===== src/rtl/golden_nonce_pkg.sv =====
// Shared constants and serializer state encoding for the golden-nonce UART path.
package golden_nonce_pkg;

    localparam int unsigned NONCE_W            = 32;
    localparam int unsigned NONCE_BYTES        = 4;
    localparam int unsigned UART_BITS_PER_BYTE = 10;
    localparam int unsigned BAUD_CNT_W         = 16;
    localparam logic [7:0]  NONCE_SYNC_BYTE    = 8'hA5;

    typedef logic [2:0] ser_state_t;

    localparam ser_state_t ST_IDLE  = 3'd0;
    localparam ser_state_t ST_LOAD  = 3'd1;
    localparam ser_state_t ST_START = 3'd2;
    localparam ser_state_t ST_DATA  = 3'd3;
    localparam ser_state_t ST_STOP  = 3'd4;

endpackage


===== src/rtl/golden_nonce_uart_tx_fifo.sv =====
// Nonce buffer: synchronous write, registered read, 2^FIFO_DEPTH_LOG2 entries.
// A push into a full FIFO is accepted when a pop happens on the same edge.
module nonce_fifo
    import golden_nonce_pkg::*;
#(
    parameter int unsigned FIFO_DEPTH_LOG2 = 3
) (
    input  logic                       clk_i,
    input  logic                       rst_i,
    input  logic                       push_i,
    input  logic                       pop_i,
    input  logic [NONCE_W-1:0]         wdata_i,
    output logic [NONCE_W-1:0]         rdata_o,
    output logic                       full_c_o,
    output logic                       empty_c_o,
    output logic [FIFO_DEPTH_LOG2:0]   level_o
);

    localparam int unsigned DEPTH = 1 << FIFO_DEPTH_LOG2;
    localparam int unsigned PTR_W = FIFO_DEPTH_LOG2;
    localparam int unsigned LVL_W = FIFO_DEPTH_LOG2 + 1;

    logic [NONCE_W-1:0] mem_q [DEPTH];
    logic [PTR_W-1:0]   wr_ptr_q, wr_ptr_d;
    logic [PTR_W-1:0]   rd_ptr_q, rd_ptr_d;
    logic [LVL_W-1:0]   level_q, level_d;
    logic [NONCE_W-1:0] rdata_q, rdata_d;
    logic               wr_en_c, rd_en_c;

    assign full_c_o  = (level_q == LVL_W'(DEPTH));
    assign empty_c_o = (level_q == '0);
    assign rd_en_c   = pop_i && !empty_c_o;
    assign wr_en_c   = push_i && (!full_c_o || rd_en_c);

    always_comb begin
        wr_ptr_d = wr_ptr_q;
        rd_ptr_d = rd_ptr_q;
        level_d  = level_q;
        rdata_d  = rdata_q;
        if (wr_en_c) begin
            wr_ptr_d = wr_ptr_q + PTR_W'(1);
        end
        if (rd_en_c) begin
            rd_ptr_d = rd_ptr_q + PTR_W'(1);
            rdata_d  = mem_q[rd_ptr_q];
        end
        case ({wr_en_c, rd_en_c})
            2'b10:   level_d = level_q + LVL_W'(1);
            2'b01:   level_d = level_q - LVL_W'(1);
            default: level_d = level_q;
        endcase
    end

    always_ff @(posedge clk_i or posedge rst_i) begin
        if (rst_i) begin
            wr_ptr_q <= '0;
            rd_ptr_q <= '0;
            level_q  <= '0;
            rdata_q  <= '0;
        end else begin
            wr_ptr_q <= wr_ptr_d;
            rd_ptr_q <= rd_ptr_d;
            level_q  <= level_d;
            rdata_q  <= rdata_d;
        end
    end

    // Storage array carries no reset; pointers alone define validity.
    always_ff @(posedge clk_i) begin
        if (wr_en_c) begin
            mem_q[wr_ptr_q] <= wdata_i;
        end
    end

    assign rdata_o = rdata_q;
    assign level_o = level_q;

endmodule


===== src/rtl/golden_nonce_uart_tx.sv =====
// Buffers golden nonces and sends each MSB-byte-first over an 8N1 UART line.
// Build option GOLDEN_NONCE_HEADER_EN prefixes every frame with the sync byte.
module golden_nonce_uart_tx
    import golden_nonce_pkg::*;
#(
    parameter int unsigned BAUD_DIV        = 868,
    parameter int unsigned FIFO_DEPTH_LOG2 = 3
) (
    input  logic                     hash_clk,
    input  logic                     reset,
    input  logic                     golden_nonce_valid,
    input  logic [31:0]              golden_nonce,
    output logic                     uart_tx,
    output logic [FIFO_DEPTH_LOG2:0] fifo_level,
    output logic                     overflow,
    output logic                     busy
);

`ifdef GOLDEN_NONCE_HEADER_EN
    localparam int unsigned FRAME_BYTES = NONCE_BYTES + 1;
    localparam bit          HDR_EN      = 1'b1;
`else
    localparam int unsigned FRAME_BYTES = NONCE_BYTES;
    localparam bit          HDR_EN      = 1'b0;
`endif
    localparam int unsigned          DATA_BITS   = UART_BITS_PER_BYTE - 2;
    localparam logic [BAUD_CNT_W-1:0] BAUD_RELOAD = BAUD_CNT_W'(BAUD_DIV - 1);
    localparam logic [2:0]           LAST_BYTE   = 3'(FRAME_BYTES - 1);
    localparam logic [2:0]           LAST_BIT    = 3'(DATA_BITS - 1);

    // Byte idx of the frame: optional sync byte, then nonce bytes MSB first.
    function automatic logic [7:0] frame_byte(input logic [NONCE_W-1:0] word,
                                              input logic [2:0]         idx);
        logic [2:0] nidx;
        logic [7:0] res;
        nidx = idx - 3'(HDR_EN);
        case (nidx)
            3'd0:    res = word[31:24];
            3'd1:    res = word[23:16];
            3'd2:    res = word[15:8];
            default: res = word[7:0];
        endcase
        if (HDR_EN && (idx == 3'd0)) begin
            res = NONCE_SYNC_BYTE;
        end
        return res;
    endfunction

    ser_state_t              state_q, state_d;
    logic [BAUD_CNT_W-1:0]   cnt_q, cnt_d;
    logic [2:0]              bit_q, bit_d;
    logic [2:0]              byte_q, byte_d;
    logic [NONCE_W-1:0]      word_q, word_d;
    logic [7:0]              shreg_q, shreg_d;
    logic                    tx_q, tx_d;
    logic                    busy_q, busy_d;
    logic                    ovf_q, ovf_d;
    logic                    pop_c;
    logic [NONCE_W-1:0]      fifo_rdata;
    logic                    fifo_full_c, fifo_empty_c;

    nonce_fifo #(
        .FIFO_DEPTH_LOG2 (FIFO_DEPTH_LOG2)
    ) u_fifo (
        .clk_i     (hash_clk),
        .rst_i     (reset),
        .push_i    (golden_nonce_valid),
        .pop_i     (pop_c),
        .wdata_i   (golden_nonce),
        .rdata_o   (fifo_rdata),
        .full_c_o  (fifo_full_c),
        .empty_c_o (fifo_empty_c),
        .level_o   (fifo_level)
    );

    // tx_d is the line level for the state being entered, so uart_tx is a flop.
    always_comb begin
        state_d = state_q;
        cnt_d   = cnt_q;
        bit_d   = bit_q;
        byte_d  = byte_q;
        word_d  = word_q;
        shreg_d = shreg_q;
        tx_d    = tx_q;
        pop_c   = 1'b0;
        case (state_q)
            ST_IDLE: begin
                tx_d = 1'b1;
                if (!fifo_empty_c) begin
                    pop_c   = 1'b1;
                    state_d = ST_LOAD;
                end
            end
            ST_LOAD: begin
                word_d  = fifo_rdata;
                byte_d  = 3'd0;
                shreg_d = frame_byte(fifo_rdata, 3'd0);
                cnt_d   = BAUD_RELOAD;
                tx_d    = 1'b0;
                state_d = ST_START;
            end
            ST_START: begin
                if (cnt_q == '0) begin
                    cnt_d   = BAUD_RELOAD;
                    bit_d   = 3'd0;
                    tx_d    = shreg_q[0];
                    state_d = ST_DATA;
                end else begin
                    cnt_d = cnt_q - BAUD_CNT_W'(1);
                end
            end
            ST_DATA: begin
                if (cnt_q == '0) begin
                    cnt_d = BAUD_RELOAD;
                    if (bit_q == LAST_BIT) begin
                        tx_d    = 1'b1;
                        state_d = ST_STOP;
                    end else begin
                        bit_d   = bit_q + 3'd1;
                        shreg_d = shreg_q >> 1;
                        tx_d    = shreg_q[1];
                    end
                end else begin
                    cnt_d = cnt_q - BAUD_CNT_W'(1);
                end
            end
            ST_STOP: begin
                if (cnt_q == '0) begin
                    if (byte_q == LAST_BYTE) begin
                        tx_d    = 1'b1;
                        state_d = ST_IDLE;
                    end else begin
                        byte_d  = byte_q + 3'd1;
                        shreg_d = frame_byte(word_q, byte_q + 3'd1);
                        cnt_d   = BAUD_RELOAD;
                        tx_d    = 1'b0;
                        state_d = ST_START;
                    end
                end else begin
                    cnt_d = cnt_q - BAUD_CNT_W'(1);
                end
            end
            default: begin
                tx_d    = 1'b1;
                state_d = ST_IDLE;
            end
        endcase
        busy_d = (state_d != ST_IDLE);
        ovf_d  = ovf_q | (golden_nonce_valid & fifo_full_c & ~pop_c);
    end

    always_ff @(posedge hash_clk or posedge reset) begin
        if (reset) begin
            state_q <= ST_IDLE;
            cnt_q   <= '0;
            bit_q   <= '0;
            byte_q  <= '0;
            word_q  <= '0;
            shreg_q <= '0;
            tx_q    <= 1'b1;
            busy_q  <= 1'b0;
            ovf_q   <= 1'b0;
        end else begin
            state_q <= state_d;
            cnt_q   <= cnt_d;
            bit_q   <= bit_d;
            byte_q  <= byte_d;
            word_q  <= word_d;
            shreg_q <= shreg_d;
            tx_q    <= tx_d;
            busy_q  <= busy_d;
            ovf_q   <= ovf_d;
        end
    end

    assign uart_tx  = tx_q;
    assign busy     = busy_q;
    assign overflow = ovf_q;

endmodule


===== config.mk =====
export PLATFORM = asap7
export DESIGN_NAME = golden_nonce_uart_tx
export DESIGN_NICKNAME = d
export VERILOG_FILES = /design/src/rtl/golden_nonce_pkg.sv /design/src/rtl/golden_nonce_uart_tx_fifo.sv /design/src/rtl/golden_nonce_uart_tx.sv
export SDC_FILE = /design/constraint.sdc
export NUM_CORES = 1
export LEC_CHECK = 0
export ABC_AREA = 1
export BUFFER_PORTS_ARGS = -buffer_cell BUFx2_ASAP7_75t_R
export CAP_MARGIN = 40
export CORE_MARGIN = 0.5
export CORE_UTILIZATION = 60
export CORNER = TC
export DETAILED_ROUTE_END_ITERATION = 10
export PLACE_DENSITY = 0.79
export SETUP_SLACK_MARGIN = 20.0
export SYNTH_ARGS = -nofsm -noshare
export SYNTH_HDL_FRONTEND = slang
export SYNTH_HIERARCHICAL = 1
export SYNTH_MINIMUM_KEEP_SIZE = 0
export SYNTH_SLANG_ARGS = --single-unit

===== constraint.sdc =====
# times in ps, capacitances in fF
create_clock -name hash_clk -period 485 [get_ports hash_clk]
set_input_delay 97 -clock hash_clk [delete_from_list [all_inputs] [get_ports hash_clk]]
set_output_delay 97 -clock hash_clk [all_outputs]
set_load 1 [all_outputs]

==> impl_metrics.yaml, run 1 <==
floorplanning:
  dieArea_um2: 507.0
  floorplan.initialDensity_pct: 60.75
  std_cell_rows: 79
  die_w_um: 22.52
  ioPinCount: 42
  fp.coreArea_um2: 457.3
  die_h_um: 22.52
timing:
  max_slew_margin_pct: 21.44
  slew_viol_final: 0
  timing_hold_violations_final: 0
  finalHoldWorstSlack_ps: 46.89
  final_period_minus_worst_setup_slack_ps: 428.0
  grt_setup_unrepaired: "false"
  timing_worst_slew_pin_value_ps: 251.4
  ratio_of_final_minimum_period_to_clock_period_pct: 88.24
  fin_tns_setup_ps: 0
  timing.final.ws_setup_ps: 57.05
  finalClockSkew_ps: 10.76
  setup_viol: 0
  achievable_freq_mhz: 2337
pwr:
  power.switching_fraction_pct: 40.20
  power.ir.vdd_worst_v: 0.009023
  power.share.sequential_pct: 37.0
  power.share.clock_pct: 12.9
  fin_total_pwr_mw: 5.186
  power_density_nw_per_um2: 17860
  leakage_nw: 209.2
  p_comb_share_pct: 50.1
  net-switching-power_mw: 2.085
  p_int_mw: 3.101
grt:
  grt_start_max_net_pins: 131
  grt_remaining_overflow: 0
  grtUsageTotal_pct: 13.27
  via_count_of_the_first_global_routing_pass: 17280
  wire_length_of_the_first_global_routing_pass_um: 8854
clock_network:
  htree_depth: 1
  clock_sink_count: 366
  clock_latency_ps: 94
  cts-root-to-sink-buffers: 3
  cts-root-buf: "BUFx8"
  cts_made_buffers: 21
  cts.reportedPaths.clkPinSlew_ps: 19
  post_cts_resized: 0
  postCtsSetupBuffers: 0
  cts-hold-fix-buffers: 0
  cts_tree: "built"
critical_path:
  startpoint: "u_fifo/level_o[3]"
  timing.critical_path.required_ps: 563
  end_kind: "flop"
  cp_slowest_stage_delay_ps: 78
  worstPathMaxFanout: 40
  worstSetupStartpointType: "flop"
  critPathKind: "flop to flop"
  crit_chain: "NAND2x1 -> NOR2x1 -> OR3x1 -> INVx1 -> INVx1 -> AOI21x1 -> NAND2x2 -> BUFx3 -> OR3x1 -> NAND2x1"
  critical_path.slowest_cell: "DFFASRHQNx1"
  critPathArrivalTime_ps: 506
  worstReg2RegStart: "u_fifo/level_o[3]"
drt:
  routed_wl_um: 5624
  wl_per_cell_um: 2.324
  route.antenna.remaining_nets: 0
  drc: 0
  drt_iter0_drc: 495
  vias_per_cell: 7.900
  detailroute.via_count: 19120
  first_pass_iters: 4
final_layout:
  final_core_utilization_pct: 63.51
  final_cell_area_um2: 290.4
  insertedDiodeCount: 0
  finalNonFillerCells: 2420
  synthToLayoutAreaGrowth_pct: 4.545
  fillCellCount: 2360
  layout-drive-gt1-share_pct: 8.400
  number_of_nets_at_the_end_of_the_flow: 2283
run:
  drv.max_cap_violation_count: 0
placement:
  placedInstanceArea_um2: 281.6
  detailed_place_hpwl_um: 3281
  pre_cts_slack_ps: 64.15
  portBuffers: 41
  gpl.final_weighted_congestion: 0.5544
  placedCellCount: 2382
outcome:
  outcome: "finished, final reports clean"
logic_synthesis:
  ys_seq_elements: 366
  count_of_synthesis_stage_warnings_from_yosys: 33
  yosys.cell_types.count: 31
  syn_area_per_cell_um2: 0.1257
  register_area_share_after_synthesis_pct: 41.89
  synth_cells: 2209
  syn_area_um2: 277.8
worst_hold_path:
  type_of_the_most_critical_hold_path: "primary input to asynchronous set/reset pin"
[worst max-delay path, delay by kind of cell, from the launching register on]
family | cells | cell delay, ps
and+or+nand+nor | 6 | 173
buffers and inverters | 3 | 93
DFF | 1 | 78
AOI/OAI and AO/OA | 1 | 46
[logic make-up after synthesis]
group / Yosys count / share of synthesized area [%]
other: 2 / 0.03149
XOR/XNOR: 21 / 1.212
AO/OA/AOI/OAI: 706 / 23.91
buffers and inverters: 331 / 7.369
flip-flops: 366 / 41.89
adder cells (fa/ha/maj): 1 / 0.07348
AND/OR/NAND/NOR: 782 / 25.51
[registers in the layout (all words and copies together), names as in the netlist]
| register | flops |
|---|---|
| uart_tx | 1 |
| busy | 1 |
| bit_q | 3 |
| state_q | 3 |
| u_fifo/level_o | 4 |
| word_q | 32 |
| u_fifo/rdata_o | 32 |
| cnt_q | 16 |
| overflow | 1 |
| byte_q | 3 |
| u_fifo/wr_ptr_q | 3 |
| u_fifo/rd_ptr_q | 3 |
| u_fifo/mem_q | 256 |
| shreg_q | 8 |
[cells in the final DEF, fill, tap and decap left out, drive strengths merged]
master and n:
CKINVDC 1, OA21 4, BUF 114, AND2 11, OR4 1, TIEHI 110, OAI21 99, DFFHQN 256
XNOR2 5, OAI22 3, DFFASRHQN 110, AOI21 37, FA 1, NOR2 70, OR2 1, OR3 269
XOR2 16, NAND2 373, NAND3 15, AO21 555, AND3 37, AOI22 8, NOR3 5, INV 161
[final cells by class]
| class | instances | area [µm²] | area share [%] |
|---|---|---|---|
| clock buffers | 30 | 7.844 | 2.701 |
| clock inverters | 8 | 0.9769 | 0.3364 |
| inverters | 154 | 7.028 | 2.420 |
| multi-input cells | 1510 | 140.9 | 48.51 |
| flip-flops and latches | 366 | 116.3 | 40.06 |
| well taps | 158 | 4.607 | 1.587 |
| tie cells | 110 | 4.811 | 1.657 |
| repair buffers | 84 | 7.917 | 2.726 |
[metal layers]
| metal | vias up | routed length (µm) | global-route usage [%] |
|---|---|---|---|
| M1 | 7316 | - | - |
| M6 | 0 | 0 | 0 |
| M5 | 0 | 75 | 1.291 |
| M2 | 10420 | 2010 | 33.07 |
| M4 | 76 | 675 | 1.915 |
| M3 | 1304 | 2863 | 28.24 |
| M7 | - | 0 | 0 |
[power groups by stage]
stage               clock network [mW]  registers (mW)  logic [mW]
finish                           0.670            1.92        2.60
floorplan                            0            1.91        2.37
CTS                              0.673            1.92        2.59
detailed placement                   0            1.95        2.58
global placement                     0            1.94        2.55
global route                     0.699            1.94        2.71
[synthesized netlist by cell type]
| master | instances | area, µm² |
|---|---|---|
| INVx2 | 6 | 0.3499 |
| BUFx4f | 1 | 0.1166 |
| INVx1 | 146 | 6.386 |
| XNOR2x2 | 5 | 0.8019 |
| DFFHQNx1 | 256 | 74.65 |
| AND2x2 | 10 | 0.8748 |
| BUFx3 | 19 | 1.662 |
| TIEHIx1 | 2 | 0.08748 |
| BUFx2 | 152 | 11.08 |
| AND3x1 | 37 | 3.237 |
| DFFASRHQNx1 | 110 | 41.70 |
| INVx3 | 2 | 0.1458 |
| OA21x2 | 4 | 0.4082 |
| XOR2x2 | 16 | 2.566 |
| NAND3x1 | 15 | 2.406 |
| OAI22x1 | 3 | 0.4374 |
| AND2x4 | 1 | 0.1458 |
| NOR2x2 | 5 | 0.7290 |
| FAx1 | 1 | 0.2041 |
| NOR3x1 | 5 | 0.8019 |
| OR4x1 | 1 | 0.1021 |
| OR2x2 | 1 | 0.08748 |
| NAND2x2 | 11 | 1.604 |
| AOI21x1 | 37 | 4.316 |
| OAI21x1 | 99 | 11.55 |
| AO21x1 | 555 | 48.55 |
| NAND2x1 | 362 | 31.67 |
| OR3x1 | 269 | 23.53 |
| AOI22x1 | 8 | 1.166 |
| NOR2x1 | 65 | 5.686 |
| BUFx6f | 5 | 0.7290 |
[path summary, 6_finish.rpt]
check	endpoint	slack (ps)	cells after the start
max in group asynchronous	word_q[8]	305	3
setup / recovery	u_fifo/mem_q[6][11]	57	10
hold reg to reg	cnt_q[15]	57	1
min in group hash_clk	overflow	54	3
hold / removal	u_fifo/level_o[1]	47	2
setup reg to reg	u_fifo/mem_q[6][11]	57	10
Power figures use the tool's default switching activity.
==> inputs of run 2 (changes only) <==
- CORE_UTILIZATION: 60 -> 55
- PLACE_DENSITY: 0.79 -> 0.74
==> run 2 against run 1 <==
Final cell count rose by 0.12%. Clock power fell by 2%. Setup slack got worse by 12 ps. Total power barely moved. Die area rose by 8.7%. Hold slack got worse by 4.5 ps. Non-clock buffer count fell by 4. Sequential share of layout area fell by 0.096 points. Critical path depth did not move. Sequential power barely moved. Design area rose by 0.24%. Critical path type unchanged. Highest routed layer unchanged.
==> impl_metrics.yaml, run 2 (synthesis results as in run 1) <==
timing:
  setup_viol: 0
  timing_hold_violations_final: 0
  grt_setup_unrepaired: "false"
  achievable_freq_mhz: 2274
  final_period_minus_worst_setup_slack_ps: 439.8
  slew_viol_final: 0
  max_slew_margin_pct: 21.14
  timing_worst_slew_pin_value_ps: 252.3
  finalClockSkew_ps: 11.35
  finalHoldWorstSlack_ps: 42.39
  fin_tns_setup_ps: 0
  ratio_of_final_minimum_period_to_clock_period_pct: 90.68
worst_hold_path:
  type_of_the_most_critical_hold_path: "primary input to asynchronous set/reset pin"
floorplanning:
  ioPinCount: 42
  std_cell_rows: 83
  fp.coreArea_um2: 502.2
  die_h_um: 23.47
  die_w_um: 23.47
  floorplan.initialDensity_pct: 55.31
  dieArea_um2: 551.0
grt:
  grtUsageTotal_pct: 12.33
  wire_length_of_the_first_global_routing_pass_um: 9005
  via_count_of_the_first_global_routing_pass: 17350
  grt_remaining_overflow: 0
  grt_start_max_net_pins: 131
critical_path:
  worst-r2r-setup-slack_ps: 45
  crit_chain: "NAND2x1 -> NOR2x1 -> OR3x1 -> INVx1 -> INVx1 -> AOI21x1 -> NAND2x2 -> BUFx10 -> OR3x1 -> NAND2x1"
  worstReg2RegStart: "u_fifo/level_o[3]"
  worstSetupStartpointType: "flop"
  critPathKind: "flop to flop"
  r2r-end: "u_fifo/mem_q[1][11]"
  worstPathMaxFanout: 98
  r2r.worst_path.cells: 10
  critical_path.slowest_cell: "DFFASRHQNx1"
  cp_slowest_stage_delay_ps: 77
  critPathArrivalTime_ps: 512
  cp_num_buf_inv: 3
  end_kind: "flop"
  crit_family: "simple AND/OR/NAND/NOR gates"
  timing.critical_path.required_ps: 557
pwr:
  power.ir.vdd_worst_v: 0.007199
  leakage_nw: 210.1
  fin_total_pwr_mw: 5.190
  power_density_nw_per_um2: 17830
clock_network:
  cts.reportedPaths.clkPinSlew_ps: 18
  clock_sink_count: 366
  cts-root-buf: "BUFx8"
  postCtsSetupBuffers: 0
  cts-root-to-sink-buffers: 3
  clock_latency_ps: 94
  htree_depth: 1
  cts_made_buffers: 21
  cts_tree: "built"
  post_cts_resized: 0
  cts-hold-fix-buffers: 0
final_layout:
  synthToLayoutAreaGrowth_pct: 4.797
  number_of_nets_at_the_end_of_the_flow: 2279
  regMostFlops: "u_fifo/mem_q"
  layout_commonest_cell: "AO21x1"
  highest_count_cells_in_the_layout_ignoring_fill_and_taps: "AO21x1 (555), NAND2x1 (362), OR3x1 (269), DFFHQNx1 (256), INVx1 (140)"
  insertedDiodeCount: 0
  layout-drive-gt1-share_pct: 8.152
  fillCellCount: 2581
  largest_reg_flops: 256
  multi_input_area_um2: 140.9
  final_core_utilization_pct: 57.96
  seq_area_um2: 116.3
run:
  drv.max_cap_violation_count: 0
placement:
  portBuffers: 41
  detailed_place_hpwl_um: 3276
  gpl.final_weighted_congestion: 0.5575
drt:
  detailroute.via_count: 18950
  drt_iter0_drc: 367
  route.antenna.remaining_nets: 0
  routed_wl_um: 5667
  vias_per_cell: 7.819
  drc: 0
  wl_per_cell_um: 2.339
  first_pass_iters: 4
outcome:
  outcome: "finished, final reports clean"
[run 2: cell count changes in the layout (fill, tap and decap cells not counted), sizes merged]
cell  before  now
BUF      114  109
[run 2: layout make-up]
type	instances	share of cell area, %
flip-flops and latches	366	39.97
clock inverters	8	0.3155
clock buffers	29	2.634
repair buffers	80	2.960
inverters	154	2.414
multi-input cells	1510	48.39
well taps	166	1.663
tie cells	110	1.653
[run 2: per-stage QoR]
step | setup slack (ps) | instances | cell area, µm²
final | 45.21 | 2423 | 291.1
after global routing | 35.27 | 2423 | 291.1
after CTS | 63.83 | 2420 | 290.0
after detailed placement | 67.27 | 2383 | 281.4
after global placement | 72.64 | 2382 | 281.0
after floorplan | 107.3 | 2317 | 282.5
[run 2: worst max path at each step]
| stage | from | end | slack (ps) | depth (start not counted) |
|---|---|---|---|---|
| 2_1_floorplan | u_fifo/level_o[3] | u_fifo/mem_q[1][10] | 107 | 11 |
| 3_3_place_gp | u_fifo/level_o[3] | u_fifo/mem_q[1][7] | 73 | 10 |
| 3_5_place_dp | u_fifo/level_o[3] | u_fifo/mem_q[1][31] | 67 | 10 |
| 4_1_cts | u_fifo/level_o[3] | u_fifo/mem_q[1][11] | 64 | 10 |
| 5_1_grt | u_fifo/level_o[3] | u_fifo/mem_q[1][9] | 35 | 10 |
| 6_report | u_fifo/level_o[3] | u_fifo/mem_q[1][11] | 45 | 10 |
[run 2: power breakdown]
| group | switching (mW) | total (mW) | leakage [nW] | internal, mW |
|---|---|---|---|---|
| combinational | 1.51 | 2.61 | 120 | 1.11 |
| sequential | 0.252 | 1.92 | 77.7 | 1.67 |
| clock | 0.318 | 0.656 | 12.7 | 0.339 |
| total | 2.07 | 5.19 | 210 | 3.12 |
[run 2: per-layer routing]
metal  global-route usage [%]  up-vias  wire length [µm]
M7                          0        -                 0
M5                      1.326        0                62
M3                      26.51     1178              2918
M1                          -     7307                 -
M6                          0        0                 0
M4                      1.434       63               588
M2                      30.51    10400              2097
==> inputs of run 3 (changes only) <==
--- a/config.mk
+++ b/config.mk
@@ -6,12 +6,13 @@
 export NUM_CORES = 1
 export LEC_CHECK = 0
-export ABC_AREA = 1
 export BUFFER_PORTS_ARGS = -buffer_cell BUFx2_ASAP7_75t_R
 export CAP_MARGIN = 40
+export CELL_PAD_IN_SITES_DETAIL_PLACEMENT = 1
+export CELL_PAD_IN_SITES_GLOBAL_PLACEMENT = 2
 export CORE_MARGIN = 0.5
-export CORE_UTILIZATION = 55
+export CORE_UTILIZATION = 43
 export CORNER = TC
 export DETAILED_ROUTE_END_ITERATION = 10
-export PLACE_DENSITY = 0.74
+export PLACE_DENSITY_LB_ADDON = 0.1
 export SETUP_SLACK_MARGIN = 20.0
 export SYNTH_ARGS = -nofsm -noshare
==> constraint.sdc (replaced) <==
# times in ps, capacitances in fF
create_clock -name hash_clk -period 485 [get_ports hash_clk]
set_input_delay 48.5 -clock hash_clk [delete_from_list [all_inputs] [get_ports hash_clk]]
set_output_delay 48.5 -clock hash_clk [all_outputs]
set_load 1 [all_outputs]
==> run 3 against run 2 <==
Design area decreased by 3.1%. Largest cell class unchanged. Critical endpoint is now u_fifo/mem_q[3][18]. Clock-buffer cell count is 7 higher. Wire length rose by 12%. Total power shrank 5.2%. Clock skew increased by 0.57 ps.
==> impl_metrics.yaml, run 3 <==
grt:
  wire_length_of_the_first_global_routing_pass_um: 9570
  grt_remaining_overflow: 0
  gr-usage-m4_pct: 1.502
  grt-busiest-layer: "M2"
  grt_start_max_net_pins: 90
  via_count_of_the_first_global_routing_pass: 16450
  m2_usage_pct: 28.76
  grt_util_m3_pct: 23.40
  grtUsageTotal_pct: 11.29
critical_path:
  worstSetupStartpointType: "flop"
  critical_path.slowest_cell: "NAND3x2"
  worst-r2r-setup-slack_ps: 34
  crit_chain: "AND4x2 -> INVx1 -> AND4x1 -> OR2x2 -> OA211x2 -> NAND3x2 -> AO21x2"
  endpoint: "u_fifo/mem_q[3][18]"
  r2r.worst_path.cells: 7
  worstPathMaxFanout: 32
  r2r-end: "u_fifo/mem_q[3][18]"
  worstReg2RegStart: "u_fifo/level_o[1]"
  startpoint: "u_fifo/level_o[1]"
  critPathKind: "flop to flop"
  end_kind: "flop"
  critPathArrivalTime_ps: 530
  timing.critical_path.required_ps: 565
  cp_slowest_stage_delay_ps: 91
clock_network:
  cts_made_buffers: 23
  post_cts_resized: 0
  cts-hold-fix-buffers: 63
  cts_tree: "built"
  cts-root-buf: "BUFx8"
  clock_sink_count: 366
  clock_latency_ps: 99
  cts-root-to-sink-buffers: 3
  htree_depth: 1
  cts.reportedPaths.clkPinSlew_ps: 17
  postCtsSetupBuffers: 0
timing:
  setup_viol: 0
  timing_worst_slew_pin_value_ps: 247.6
  ratio_of_final_minimum_period_to_clock_period_pct: 92.89
  timing_hold_violations_final: 0
  finalClockSkew_ps: 11.92
  slew_viol_final: 0
  final_period_minus_worst_setup_slack_ps: 450.5
  fin_tns_setup_ps: 0
  finalHoldWorstSlack_ps: 4.146
  timing.final.ws_setup_ps: 34.49
  achievable_freq_mhz: 2220
  grt_setup_unrepaired: "false"
  max_slew_margin_pct: 22.61
drt:
  detailroute.via_count: 18100
  first_pass_iters: 4
  routed-wl-m4_um: 332
  drt_iter0_drc: 368
  route.layer.m2.wl_um: 2785
  vias_per_cell: 7.849
  route.antenna.remaining_nets: 0
  wl_m3_um: 3123
  routed_wl_um: 6324
  wl_per_cell_um: 2.742
  drc: 0
logic_synthesis:
  syn_area_um2: 263.8
  post-synth-top-count-cell: "AO21x1"
  post_synth_main_area_contributors: "DFFHQNx1 (28%), DFFASRHQNx1 (16%), AO21x1 (11%)"
  count_of_synthesis_stage_warnings_from_yosys: 33
  synth.top_cell.area_share_pct: 28.29
  synth-async-reset-ratio_pct: 30.05
  synthFlopType: "DFFHQNx1"
  register_area_share_after_synthesis_pct: 44.10
  synth_common_cells: "AO21x1 (318), DFFHQNx1 (256), INVx1 (252)"
  yosys.cell_types.count: 46
  ys_seq_elements: 366
  yosys.area.top_type: "DFFHQNx1"
  synth_cells: 1988
  syn_area_per_cell_um2: 0.1327
floorplanning:
  fp.coreArea_um2: 606.3
  dieArea_um2: 664.1
  die_h_um: 25.77
  die_w_um: 25.77
  ioPinCount: 42
  std_cell_rows: 91
  floorplan.initialDensity_pct: 43.51
final_layout:
  layout-drive-gt1-share_pct: 22.74
  highest_count_cells_in_the_layout_ignoring_fill_and_taps: "AO21x1 (318), DFFHQNx1 (256), INVx1 (249), NOR2x1 (144), NAND2x1 (136)"
  number_of_nets_at_the_end_of_the_flow: 2143
  largest_reg_flops: 256
  seq_area_um2: 116.3
  regMostFlops: "u_fifo/mem_q"
  finalNonFillerCells: 2306
  multi_input_area_um2: 121.8
  fillCellCount: 3852
  final_cell_area_um2: 282.1
  final_core_utilization_pct: 46.52
  insertedDiodeCount: 0
  layout_commonest_cell: "AO21x1"
  synthToLayoutAreaGrowth_pct: 6.913
placement:
  gpl.final_weighted_congestion: 0.5400
  detailed_place_hpwl_um: 3732
  portBuffers: 41
  placedCellCount: 2195
  pre_cts_slack_ps: 41.16
  placedInstanceArea_um2: 266.7
worst_hold_path:
  worst_hold_startpoint: "golden_nonce[24]"
  type_of_the_most_critical_hold_path: "primary input to flop"
pwr:
  fin_total_pwr_mw: 4.917
  power_density_nw_per_um2: 17430
  power.ir.vdd_worst_v: 0.004859
  leakage_nw: 213.6
outcome:
  outcome: "finished, final reports clean"
run:
  drv.max_cap_violation_count: 0
## run 3: cell types whose count changed after synthesis, moves of 79 or more
cell and change:
OR3x1 -260, AO21x1 -237, NAND2x1 -226, INVx1 +106
OAI21x1 -91, OA21x2 +84, NOR2x1 +79
## run 3: metal layers
layer | part of all wire [%] | vias up
M1 | - | 6857
M2 | 44 | 10560
M3 | 49 | 611
M4 | 5.2 | 69
M5 | 1.3 | 0
M6 | 0 | 0
M7 | 0 | -
## run 3: area by class of cell
cell class / instances / share of cell area (%)
Clock inverter: 6 / 0.2946
Timing Repair Buffer: 150 / 4.414
Clock buffer: 36 / 3.365
Tap cell: 182 / 1.881
Sequential cell: 366 / 41.25
Multi-Input combinational cell: 1204 / 43.17
Tie cell: 110 / 1.706
Inverter: 252 / 3.923
## run 3: kinds of logic after synthesis
group	count (synthesis)	share of synthesized area (%)
flops	366	44.10
other cells	2	0.03316
compound gates	667	27.14
buf+inv	416	9.715
xor+xnor	5	0.3039
simple gates	531	18.63
fa+ha+maj	1	0.07737
## run 3: power by group
group	internal, mW	switching (mW)
combinational	1.05	1.17
sequential	1.64	0.299
clock	0.418	0.341
total	3.10	1.81
## run 3: worst min path at each step
| stage | to | slack [ps] | cells past startpoint |
|---|---|---|---|
| floorplan | cnt_q[15] | 53 | 1 |
| global route | u_fifo/mem_q[0][24] | 0.1 | 3 |
| global placement | overflow | 56 | 1 |
| finish | u_fifo/mem_q[0][24] | 4 | 3 |
| detailed placement | overflow | 56 | 1 |
| CTS | u_fifo/mem_q[5][21] | 0.1 | 4 |
## run 3: worst max-delay path, delay by kind of cell, from the launching register on
family	cells	cell delay [ps]
and+or+nand+nor	4	221
AOI/OAI and AO/OA	2	101
DFF	1	85
buffers and inverters	1	10
